===== src/rtl/elevator_scheduler.sv =====
// SCAN call scheduler and motion sequencer for an elevator car.
// The optional ELEV_HOME_RETURN_EN build adds an idle timer that recalls the car to floor 0.
module elevator_scheduler #(
  parameter int unsigned NUM_FLOORS   = 4,
  parameter int unsigned MOVE_CYCLES  = 8,
  parameter int unsigned DOOR_CYCLES  = 6,
  parameter int unsigned HOME_TIMEOUT = 64,
  localparam int unsigned FW = (NUM_FLOORS > 1) ? $clog2(NUM_FLOORS) : 1
) (
  input  logic                  clk,
  input  logic                  rst,
  input  logic [NUM_FLOORS-1:0] req,
  output logic [FW-1:0]         floor,
  output logic                  dir,
  output logic                  moving,
  output logic                  door_open,
  output logic [NUM_FLOORS-1:0] pending,
  output logic                  served,
  output logic [FW-1:0]         served_floor
);

  localparam int unsigned MCW = (MOVE_CYCLES > 1) ? $clog2(MOVE_CYCLES) : 1;
  localparam int unsigned DCW = (DOOR_CYCLES > 1) ? $clog2(DOOR_CYCLES) : 1;

  typedef enum logic [1:0] {StIdle, StMove, StDoor} state_e;

  state_e                  state;
  logic [MCW-1:0]          step_cnt;
  logic [DCW-1:0]          door_cnt;
  logic                    up_any;
  logic                    dn_any;
  logic [FW-1:0]           next_floor;
  logic [NUM_FLOORS-1:0]   cur_bit;
  logic [NUM_FLOORS-1:0]   next_bit;
  logic [NUM_FLOORS-1:0]   home_set;
  logic [NUM_FLOORS-1:0]   pend_in;
  logic                    step_done;
  logic                    door_done;

`ifdef ELEV_HOME_RETURN_EN
  localparam int unsigned HW = $clog2(HOME_TIMEOUT + 1);
  logic [HW-1:0] idle_cnt;
  logic          idle_cond;
  logic          home_hit;

  assign idle_cond = (state == StIdle) && (pending == '0) && (floor != '0);
  assign home_hit  = idle_cond && (idle_cnt == HW'(HOME_TIMEOUT - 1));
  assign home_set  = {{(NUM_FLOORS-1){1'b0}}, home_hit};

  always_ff @(posedge clk) begin
    if (rst) begin
      idle_cnt <= '0;
    end else if (idle_cond && !home_hit) begin
      idle_cnt <= idle_cnt + 1'b1;
    end else begin
      idle_cnt <= '0;
    end
  end
`else
  assign home_set = '0;
`endif

  // Calls strictly above / below the car, from registered pending only.
  always_comb begin
    up_any = 1'b0;
    dn_any = 1'b0;
    for (int i = 0; i < NUM_FLOORS; i++) begin
      if (pending[i] && (i > int'(floor))) up_any = 1'b1;
      if (pending[i] && (i < int'(floor))) dn_any = 1'b1;
    end
  end

  assign next_floor = dir ? (floor - FW'(1)) : (floor + FW'(1));
  assign cur_bit    = NUM_FLOORS'(1) << floor;
  assign next_bit   = NUM_FLOORS'(1) << next_floor;
  assign pend_in    = pending | req | home_set;
  assign step_done  = (step_cnt == MCW'(MOVE_CYCLES - 1));
  assign door_done  = (door_cnt == DCW'(DOOR_CYCLES - 1));

  always_ff @(posedge clk) begin
    if (rst) begin
      state        <= StIdle;
      floor        <= '0;
      dir          <= 1'b0;
      moving       <= 1'b0;
      door_open    <= 1'b0;
      pending      <= '0;
      served       <= 1'b0;
      served_floor <= '0;
      step_cnt     <= '0;
      door_cnt     <= '0;
    end else begin
      served  <= 1'b0;
      pending <= pend_in;
      case (state)
        StIdle: begin
          if (pending[floor]) begin
            state        <= StDoor;
            door_open    <= 1'b1;
            served       <= 1'b1;
            served_floor <= floor;
            door_cnt     <= '0;
            pending      <= pend_in & ~cur_bit;
          end else if (dir ? dn_any : up_any) begin
            state    <= StMove;
            moving   <= 1'b1;
            step_cnt <= '0;
          end else if (dir ? up_any : dn_any) begin
            dir      <= ~dir;
            state    <= StMove;
            moving   <= 1'b1;
            step_cnt <= '0;
          end
        end
        StMove: begin
          if (step_done) begin
            step_cnt <= '0;
            floor    <= next_floor;
            // Arrival stop also honours a call raised on the arrival edge itself.
            if ((pend_in & next_bit) != '0) begin
              state        <= StDoor;
              moving       <= 1'b0;
              door_open    <= 1'b1;
              served       <= 1'b1;
              served_floor <= next_floor;
              door_cnt     <= '0;
              pending      <= pend_in & ~next_bit;
            end
          end else begin
            step_cnt <= step_cnt + 1'b1;
          end
        end
        StDoor: begin
          pending <= pend_in & ~cur_bit;
          if (req[floor]) begin
            door_cnt <= '0;
          end else if (door_done) begin
            state     <= StIdle;
            door_open <= 1'b0;
            door_cnt  <= '0;
          end else begin
            door_cnt <= door_cnt + 1'b1;
          end
        end
        default: state <= StIdle;
      endcase
    end
  end

endmodule


===== config.mk =====
export PLATFORM = asap7
export DESIGN_NAME = elevator_scheduler
export DESIGN_NICKNAME = d
export VERILOG_FILES = /design/src/rtl/elevator_scheduler.sv
export SDC_FILE = /design/constraint.sdc
export NUM_CORES = 1
export LEC_CHECK = 0
export BUFFER_PORTS_ARGS = -buffer_cell BUFx4_ASAP7_75t_R
export CAP_MARGIN = 25
export CORE_ASPECT_RATIO = 0.9
export CORE_MARGIN = 0.75
export CORE_UTILIZATION = 30
export CORNER = TC
export DETAILED_ROUTE_END_ITERATION = 8
export HOLD_SLACK_MARGIN = 15.0
export PLACE_DENSITY = 0.6
export RECOVER_POWER = 100
export SLEW_MARGIN = 20
export SYNTH_ARGS = -nofsm -noshare
export SYNTH_HDL_FRONTEND = slang
export SYNTH_SLANG_ARGS = --single-unit

===== constraint.sdc =====
# times in ps, capacitances in fF
create_clock -name clk -period 410 [get_ports clk]
set_input_delay 41 -clock clk [delete_from_list [all_inputs] [get_ports clk]]
set_output_delay 41 -clock clk [all_outputs]
set_load 1 [all_outputs]

After elaboration in Yosys (flattened, before gate mapping)
Index checks and enable logic that the tools add are counted.
W data, S select, Z words.
{"block": "totals", "input_bits": 6, "regBits": 20, "n_memories": 0, "latchBits": 0, "rom_bits": 0, "elab_cells": 118, "ramBits": 0, "out_inout_bits": 12}
{"block": "classes", "n_eq_ne": 12, "reduce_logical": 18, "n_div": 0, "add_sub_neg": 4, "order_cmp": 7, "n_mul": 0, "n_shift": 2, "muxes": 56, "bitwise": 9}
{"operator": "$mux W3", "n": 9}
{"operator": "$mux W1", "n": 23}
{"operator": "$mux W2", "n": 11}
{"operator": "$and A4 B4 Y4", "n": 3}
{"operator": "$mux W4", "n": 3}
{"operator": "$ne A2 B2 Y1 const B", "n": 6}
{"operator": "$pmux W4 S3", "n": 1}
{"operator": "$reduce_and A4 Y1", "n": 3}
{"operator": "$reduce_and A5 Y1", "n": 2}
{"operator": "$pmux W3 S3", "n": 1}
{"operator": "$not A4 Y4", "n": 2}
{"operator": "$shl A1 B2 Y4 const A", "n": 2}
{"operator": "$add A3 B1 Y3 const B", "n": 2}
{"operator": "$eq A3 B3 Y1 const B", "n": 2}
{"operator": "$logic_and A1 B1 Y1", "n": 6}
{"operator": "$pmux W2 S3", "n": 1}
{"operator": "$pmux W3 S2", "n": 1}
{"operator": "$reduce_and A6 Y1", "n": 1}
{"operator": "$bmux W1 S2", "n": 2}
{"operator": "$gt A2 B2 Y1 const A", "n": 2}
{"operator": "$lt A1 B2 Y1 const A", "n": 2}
{"operator": "$ne A4 B4 Y1 const B", "n": 1}
{"operator": "$or A4 B4 Y4", "n": 1}
{"operator": "$pmux W1 S2", "n": 2}
{"operator": "17 further kinds", "n": 19}

Depth between registers and ports, before layout
Gate-level depths: netlist of run 1.
{"block": "logic_depth", "word_depth": 10, "ltp_mapped": 8, "depth_no_buf": 6}

Least setup slack after synthesis of run 1
No wires, ideal clock.
{"block": "synth_timing", "path_kind": "reg2reg", "start": "reg floor[1]", "end": "reg moving", "required_time_ps": 390.3, "setup_ps": 19.7, "stages_incl_launch_ff": 7, "t_arrival_ps": 276.6, "setup_slack_ps": 113.7, "cell_sequence": "DFFHQNx1 BUFx6f OA211x2 OR4x1 OR4x2 AOI21x1 OA31x2"}
{"block": "synth_between", "elab_chain_cells": 9, "word_cells_on_any_way": 35, "cone_classes": "add/sub (2); order compare (6); eq/ne (3); shift (1); mux (14); bitwise (1); reduce/logical (8)"}
{"item": "from (decl)", "line": "13", "rtl": "output logic [FW-1:0] floor,"}
{"item": "from (signal assigned)", "line": "118", "rtl": "floor <= next_floor;"}
{"item": "$gt A1 B2 Y1 or $lt A1 B2 Y1 (tied branches)", "line": "68, 69"}
{"item": "$logic_and A1 B1 Y1 (on tied branches)", "line": "68, 69"}
{"item": "$mux W1 (on tied branches) (3 in series)", "line": "68, 69"}
{"item": "$mux W1 (2 in series)", "line": "104", "rtl": "end else if (dir ? dn_any : up_any) begin"}
{"item": "$mux W1", "line": "97", "rtl": "if (pending[floor]) begin"}
{"item": "$pmux W1 S2", "line": "95", "rtl": "case (state)"}
{"item": "to (signal assigned)", "line": "106", "rtl": "moving <= 1'b1;"}
{"item": "to (signal assigned)", "line": "111", "rtl": "moving <= 1'b1;"}
{"item": "to (signal assigned)", "line": "122", "rtl": "moving <= 1'b0;"}
{"item": "to (decl)", "line": "15", "rtl": "output logic moving,"}
Several ways; a longest one is shown, not always the timed one. The select of a mux whose other input is x is not followed.
A chain may end at the register's enable or synchronous reset.

Final worst setup path of run 1
Ends and elaborated chain as after synthesis.

==> results of run 1 <==
repair_timing:
item,in CTS,in global routing
resized for setup,0,0
setup buffers,0,0
hold buffers,1,0
endpoints found under the hold margin,1,0
layout make-up:
type                    count  area [um2]  area share (%)
multi-input cells         103        11.4            50.9
flip-flops and latches     20        5.83            26.1
repair buffers             20        1.97            8.81
well taps                  56        1.63            7.31
inverters                  27        1.24            5.55
clock buffers               3       0.219           0.979
clock inverters             1      0.0729           0.326
sequential cells by signal, indices dropped and copies added, names as in the netlist:
| register | cells |
|---|---|
| door_open | 1 |
| moving | 1 |
| door_cnt | 3 |
| served | 1 |
| served_floor | 2 |
| pending | 4 |
| floor | 2 |
| state | 2 |
| step_cnt | 3 |
| dir | 1 |
cells in the final DEF (no fill, tap or decap), drive strengths merged, types with 5 or more instances in the layout:
| master | instances |
|---|---|
| OA211 | 8 |
| OA21 | 13 |
| AND3 | 8 |
| AOI21 | 5 |
| AND4 | 5 |
| INV | 28 |
| NAND2 | 7 |
| AND2 | 7 |
| DFFHQN | 20 |
| BUF | 23 |
| OR3 | 9 |
| AO21 | 12 |
routing by layer:
| layer | global-route usage [%] | up-vias | wire length (um) |
|---|---|---|---|
| M2 | 14.5 | 799 | 186 |
| M5 | 0.549 | 0 | 2 |
| M6 | 0 | 0 | 0 |
| M7 | 0 | - | 0 |
| M3 | 9.51 | 76 | 173 |
| M4 | 2.51 | 5 | 42 |
| M1 | - | 589 | - |
cells by family (layout without fill, tap and decap cells):
group | after synthesis | in the layout | share of synthesized area, %
buf+inv | 36 | 51 | 11.4
compound gates | 52 | 52 | 32.5
simple gates | 46 | 46 | 21.9
xor+xnor | 5 | 5 | 4.13
flops | 20 | 20 | 30.0
per-stage QoR:
step | utilization, % | worst slack, ps | area [um2] | hold WS [ps]
3_5_place_dp | 34.6 | 73.0 | 22.1 | 62.0
4_1_cts | 35.2 | 71.8 | 22.4 | 19.4
6_report | 35.1 | 41.5 | 22.3 | 20.5
3_3_place_gp | 34.6 | 76.1 | 22.1 | 61.3
2_1_floorplan | - | 114 | 19.4 | 51.1
5_1_grt | 35.1 | 35.0 | 22.3 | 19.2
report_power, final:
group          switching, W  internal, W
clock             0.0000201   0.00000865
sequential        0.0000133    0.0000712
combinational     0.0000383    0.0000397
worst min-delay path, stage by stage:
cell and delay, ps:
BUFx4 23, INVx1 9, AOI211x1 16
worst min path at each step:
stage                     slack, ps  cells after the start                endpoint
final                            20                      3   pending[0]$_SDFF_PP0_
after global routing             19                      3   pending[0]$_SDFF_PP0_
after CTS                        19                      3   pending[0]$_SDFF_PP0_
after detailed placement         62                      1  door_open$_SDFFE_PP0P_
after global placement           61                      1  door_open$_SDFFE_PP0P_
after floorplan                  51                      2   pending[0]$_SDFF_PP0_
==> impl_metrics.ini, run 1 <==
[sta]
fin_crit_sh_pct = 89.9
skew_ps = 4.04
timing.fmax_mhz = 2710
finalSetupViolCount = 0
drv_slew = 0
layout_min_cycle_time_ps = 369
rsz0062_at_grt = false
tightestPinTransition_ps = 135
finalHoldViolCount = 0
max_slew_margin_pct = 57.8
fin_setup_tns_ps = 0

[logic_synthesis]
synthesis.area_um2 = 19.4
synth_ff_type = DFFHQNx1
ys_top_cells_by_area = DFFHQNx1 (30%), OA21x2 (6.8%), AO21x1 (5.4%)
synth_warnings = 1
synth_cells = 159
synth-async-reset-ratio_pct = 0
yosysMostFrequentCell = INVx1
synth_nets = 165
synthTopCellsByCount = INVx1 (21), DFFHQNx1 (20), OA21x2 (13)
syn_avg_cell_area_um2 = 0.122
ys_types = 31
synth.largest_area_cell = DFFHQNx1
synth_top_area_share_pct = 30.0
synth-seq-area-share_pct = 30.0
synth-seq-cells = 20

[grt]
grt_pass1_vias = 1352
grt.overflow.total = 0
grt_usage_pct = 5.54
grt_max_degree = 19
grt_first_pass_wirelength_um = 656

[power]
fin_total_pwr_w = 0.000191
p_leak_nw = 19.8
powerDensity_mw_per_mm2 = 8560
ir_drop_mv = 1.55

[clock_tree]
cts-root-to-sink-buffers = 2
clkSlewWorstSetupHoldPaths_ps = 39
clkLatencyLatePin_ps = 48
numCtsBuffers = 3
cts_tree = built
clockRootBuffer = BUFx2
cts_sinks = 20
h-tree-depth = 1

[setup_path]
required_ps = 448
r2r_start = floor[1]$_SDFFE_PP0P_
critical_path_cell_count = 6
cp-end-kind = register
crit_family = simple AND/OR/NAND/NOR gates
setup.worst_path.end = moving$_SDFFE_PP0P_
cpPeakStageDelay_ps = 96
r2r_end = moving$_SDFFE_PP0P_
crit_buf_inv = 2
cp_data_arrival_time_ps = 407
r2r_cells = 6
crit_chain = INVx1 > OA211x2 > OR4x1 > OR4x2 > INVx1 > OA31x2
startpoint = floor[1]$_SDFFE_PP0P_
worst-path-max-fanout = 12
crit_type = reg -> reg
r2r_slack_ps = 41
cpMostUsedCell = INVx1
critPathSlowestCell = DFFHQNx1
startpoint_type = register

[job]
maxCapViolCount = 0

[die]
core_um2 = 63.7
ios = 18
die_height_um = 9.13
die-area_um2 = 91.2
rows = 28
die_w_um = 9.98
start_util_pct = 30.5

[placement]
placedCellCount = 225
place_congestion = 0.503
portBuffers = 17
dp_hpwl_um = 306

[detailed_routing]
drt-initial-drc-count = 47
wl_per_cell_um = 1.76
dr.pass1.iters = 2
ant_nets = 0
drt-vias-per-instance = 6.39
drt-total-wl_um = 405
drc = 0
dr_total_vias = 1469

[finish]
final_layout_size_suffix_gt1_share_pct = 37.9
area_growth_pct = 15.0
diodes = 0
fin_nets = 181
fin_cells = 230
fillers = 304

[min_path]
holdCritPathClass = in -> reg
hp-start = req[0]

[status]
status = completed
Note: power is estimated with default switching activity, not from simulation.
==> run 2: changes to the inputs <==
- REMOVE_ABC_BUFFERS: unset -> 1
==> impl_metrics.ini, run 2 (same netlist as run 1, synthesis figures left out) <==
[clock_tree]
clkSlewWorstSetupHoldPaths_ps = 37
cts_sinks = 20
cts_tree = built
numCtsBuffers = 3
cts_setup_buffers = 0
cts_resized = 0
clockRootBuffer = BUFx2
cts_hold_buf = 0
h-tree-depth = 1
clkLatencyLatePin_ps = 48
cts-root-to-sink-buffers = 2

[power]
powerDensity_mw_per_mm2 = 8600
fin_total_pwr_w = 0.000192
p_leak_nw = 20.0
ir_drop_mv = 2.05

[detailed_routing]
drt-initial-drc-count = 45
wl_m3_um = 180
wl_per_cell_um = 1.68
ant_nets = 0
drc = 0
drt-total-wl_um = 386
dr.pass1.iters = 3
drt-vias-per-instance = 6.50
drt-m2-wl_um = 158
wl_m4_um = 38
dr_total_vias = 1494

[job]
maxCapViolCount = 0

[setup_path]
worst-path-max-fanout = 12
cpPeakStageDelay_ps = 93
startpoint_type = register
cp-end-kind = register
cp_data_arrival_time_ps = 395
required_ps = 447
critPathSlowestCell = DFFHQNx1
crit_chain = INVx1 > OA211x2 > OR4x1 > OR4x2 > INVx1 > OA31x2
crit_type = reg -> reg
cpMostUsedCell = INVx1

[grt]
grt_usage_pct = 5.29
grt.overflow.total = 0
grt_pass1_vias = 1316
grt_max_degree = 13
grt_first_pass_wirelength_um = 628

[finish]
fin_nets = 181
most-common-layout-cells = INVx1 (26), DFFHQNx1 (20), BUFx4 (17)
final_common_cell = INVx1
reg_top3 = pending: 4 flops, door_cnt: 3 flops, step_cnt: 3 flops
largest_reg_flops = 4
final_layout_size_suffix_gt1_share_pct = 37.4
area_growth_pct = 15.2
diodes = 0
fillers = 315
regMostFlops = pending

[die]
die_w_um = 9.98
core_um2 = 63.7
start_util_pct = 30.5
die_height_um = 9.13
die-area_um2 = 91.2
ios = 18
rows = 28

[sta]
tightestPinTransition_ps = 93.1
skew_ps = 4.06
fin_setup_tns_ps = 0
drv_slew = 0
layout_min_cycle_time_ps = 358
rsz0062_at_grt = false
finalSetupViolCount = 0
final.setup.worst_slack_ps = 52.0
finalHoldViolCount = 0
timing.fmax_mhz = 2790
fin_crit_sh_pct = 87.3
max_slew_margin_pct = 70.9

[placement]
post-place-ws_ps = 79.3
place_congestion = 0.503
portBuffers = 17
dp_hpwl_um = 290

[min_path]
holdCritPathClass = in -> reg

[status]
status = completed
## run 2: cell types whose count changed in the layout (fill, tap and decap cells not counted), sizes merged
cell and change:
BUF +1, INV -1
## run 2: final timing paths
path | end | depth (start not counted) | slack, ps | start
max | moving$_SDFFE_PP0P_ | 6 | 52 | floor[1]$_SDFFE_PP0P_
min | state[1]$_SDFFE_PP0P_ | 2 | 17 | rst
max reg2reg | moving$_SDFFE_PP0P_ | 6 | 52 | floor[1]$_SDFFE_PP0P_
min reg2reg | door_open$_SDFFE_PP0P_ | 1 | 61 | door_open$_SDFFE_PP0P_
## run 2: worst max-delay path, delay by kind of cell, from the launching register on
kind            cells  cell delay [ps]
simple gates        2              106
flops               1               93
buf+inv             2               60
compound gates      2               86
## run 2: metal layers
metal | share of wire, % | global-route usage (%)
M2 | 41 | 13.0
M3 | 47 | 9.78
M4 | 9.8 | 1.35
M5 | 2.3 | 1.56
M6 | 0 | 0
M7 | 0 | 0
## run 2: report_power, final
| part | switching [W] | internal (W) | leakage (nW) |
|---|---|---|---|
| Sequential | 0.0000124 | 0.0000712 | 4.46 |
| Clock | 0.0000190 | 0.0000120 | 0.341 |
| Combinational | 0.0000383 | 0.0000395 | 15.2 |
| Total | 0.0000697 | 0.000123 | 20.0 |
## run 2: area by class of cell
class,count,area (um2),area share (%)
sequential,20,5.83,26.1
inverter,27,1.21,5.41
clock buffer,4,0.335,1.50
multi-input combinational,103,11.4,50.8
tap,56,1.63,7.30
timing repair buffer,20,2.00,8.93
## run 2: stage by stage
| stage | area [um2] | utilization [%] | cells | hold slack, ps |
|---|---|---|---|---|
| finish | 22.4 | 35.1 | 230 | 16.5 |
| global route | 22.4 | 35.1 | 230 | 15.0 |
| CTS | 22.5 | 35.3 | 230 | 15.7 |
| detailed placement | 22.1 | 34.8 | 226 | 62.0 |
| global placement | 22.1 | 34.8 | 226 | 61.9 |
| floorplan | 18.5 | - | 150 | 35.7 |
==> run 3: changes to the inputs <==
- ABC_AREA: unset -> 1
- PLACE_DENSITY: 0.6 -> 0.59
==> impl_metrics.ini, run 3 <==
[die]
core_um2 = 68.9
rows = 29
ios = 18
die_w_um = 10.3
start_util_pct = 30.5
die_height_um = 9.44
die-area_um2 = 97.4

[finish]
fin_nets = 201
area_growth_pct = 14.8
reg_top3 = pending: 4 flops, door_cnt: 3 flops, step_cnt: 3 flops
largest_reg_flops = 4
fin_cells = 252
fillers = 345
regMostFlops = pending
multi_input_area_um2 = 12.9
final_common_cell = INVx1
final_layout_size_suffix_gt1_share_pct = 26.8
most-common-layout-cells = INVx1 (32), DFFHQNx1 (20), NOR2x1 (19)
diodes = 0
ff_latch_area_um2 = 5.83

[sta]
rsz0062_at_grt = false
finalSetupViolCount = 0
layout_min_cycle_time_ps = 334
fin_setup_tns_ps = 0
timing.fmax_mhz = 3000
fin_crit_sh_pct = 81.4
tightestPinTransition_ps = 124
max_slew_margin_pct = 61.2
finalHoldViolCount = 0
skew_ps = 5.47
drv_slew = 0

[setup_path]
cp_data_arrival_time_ps = 372
worst-path-max-fanout = 10
crit_chain = INVx5 > NOR2x1 > AOI22x1 > NAND2x1 > AOI21x1 > NAND2x1 > INVx1 > AO21x1 > AOI21x1
crit_buf_inv = 2
critPathSlowestCell = DFFHQNx1
required_ps = 449
cp-end-kind = register
r2r_slack_ps = 76
startpoint_type = register
crit_type = reg -> reg
crit_family = flip-flops
cpPeakStageDelay_ps = 111

[logic_synthesis]
ys_top_cells_by_area = DFFHQNx1 (28%), NOR2x1 (7.5%), AOI21x1 (6.7%)
ys_types = 30
synth_warnings = 1
synth-seq-cells = 20
synthTopCellsByCount = INVx1 (31), DFFHQNx1 (20), NOR2x1 (18)
synthesis.area_um2 = 21.0
synth_top_area_share_pct = 27.8
synth_cells = 176
syn_avg_cell_area_um2 = 0.119
synth_ff_type = DFFHQNx1
synth.largest_area_cell = DFFHQNx1
synth-seq-area-share_pct = 27.8
synth-async-reset-ratio_pct = 0
yosysMostFrequentCell = INVx1

[grt]
grt_first_pass_wirelength_um = 650
grt_max_degree = 14
grt_usage_pct = 5.24
grt_pass1_vias = 1367
grt.overflow.total = 0

[placement]
portBuffers = 17
placedCellCount = 247
place_congestion = 0.510
dp_hpwl_um = 304

[power]
powerDensity_mw_per_mm2 = 11600
ir_drop_mv = 2.27
p_leak_nw = 20.4

[clock_tree]
numCtsBuffers = 3
clkLatencyLatePin_ps = 50
clockRootBuffer = BUFx2
cts_sinks = 20
h-tree-depth = 1
cts_tree = built
clkSlewWorstSetupHoldPaths_ps = 37
cts-root-to-sink-buffers = 2

[detailed_routing]
ant_nets = 0
drt-vias-per-instance = 5.67
dr.pass1.iters = 2
drt-total-wl_um = 386
drt-initial-drc-count = 19
dr_total_vias = 1428
drc = 0
wl_per_cell_um = 1.53

[min_path]
holdCritPathClass = in -> reg

[status]
status = completed

[job]
maxCapViolCount = 0
==> run 3: final cells by class <==
type,instances,share of cell area [%]
clock inverters,1,0.302
inverters,33,6.23
clock buffers,3,0.907
multi-input cells,118,53.6
well taps,58,7.01
flip-flops and latches,20,24.2
repair buffers,19,7.80
==> run 3: cells by family after synthesis <==
group / count (synthesis) / synth area share, %
XOR/XNOR: 5 / 3.89
buffers and inverters: 38 / 10.2
AND/OR/NAND/NOR: 57 / 28.6
AO/OA/AOI/OAI: 56 / 29.6
flip-flops: 20 / 27.8
==> run 3: final timing paths <==
path | startpoint | end | cells after the start
worst max-delay path | floor[0]$_SDFFE_PP0P_ | step_cnt[2]$_SDFFE_PP0P_ | 9
worst min-delay path | req[2] | pending[2]$_SDFF_PP0_ | 3
worst max register to register | floor[0]$_SDFFE_PP0P_ | step_cnt[2]$_SDFFE_PP0P_ | 9
worst min register to register | door_open$_SDFFE_PP0P_ | door_open$_SDFFE_PP0P_ | 1
==> run 3: per-stage QoR <==
step | worst slack, ps | instance area [um2] | power, W | utilization, % | hold WS (ps)
floorplan | 102 | 20.4 | 0.000228 | - | 35.7
global placement | 88.3 | 23.9 | 0.000257 | 34.7 | 53.1
detailed placement | 82.9 | 23.9 | 0.000257 | 34.7 | 53.8
CTS | 81.0 | 24.3 | 0.000285 | 35.2 | 23.2
global route | 59.0 | 24.1 | 0.000293 | 35.0 | 24.2
finish | 76.2 | 24.1 | 0.000280 | 35.0 | 24.5
==> run 3: layer usage <==
layer	wire, um	up-vias	GRT usage [%]
M5	8	0	1.19
M6	0	0	0
M1	-	608	-
M2	171	758	12.4
M7	0	-	0
M4	23	11	1.75
M3	182	51	9.97
==> run 3: worst min-delay path, stage by stage <==
cell,delay [ps]
BUFx4,22
INVx1,11
AOI221x1,16
==> run 3: power breakdown <==
part	total, W	leakage (nW)	internal, W	switching [W]
Clock	0.0000291	0.281	0.00000864	0.0000205
Sequential	0.0000934	4.46	0.0000799	0.0000136
Combinational	0.000157	15.7	0.0000637	0.0000935
Total	0.000280	20.4	0.000152	0.000128
==> run 3: repair_timing <==
item	CTS	global route
endpoints found under the hold margin	1	0
gates resized for setup	0	0
setup buffers	0	0
hold buffers	1	0
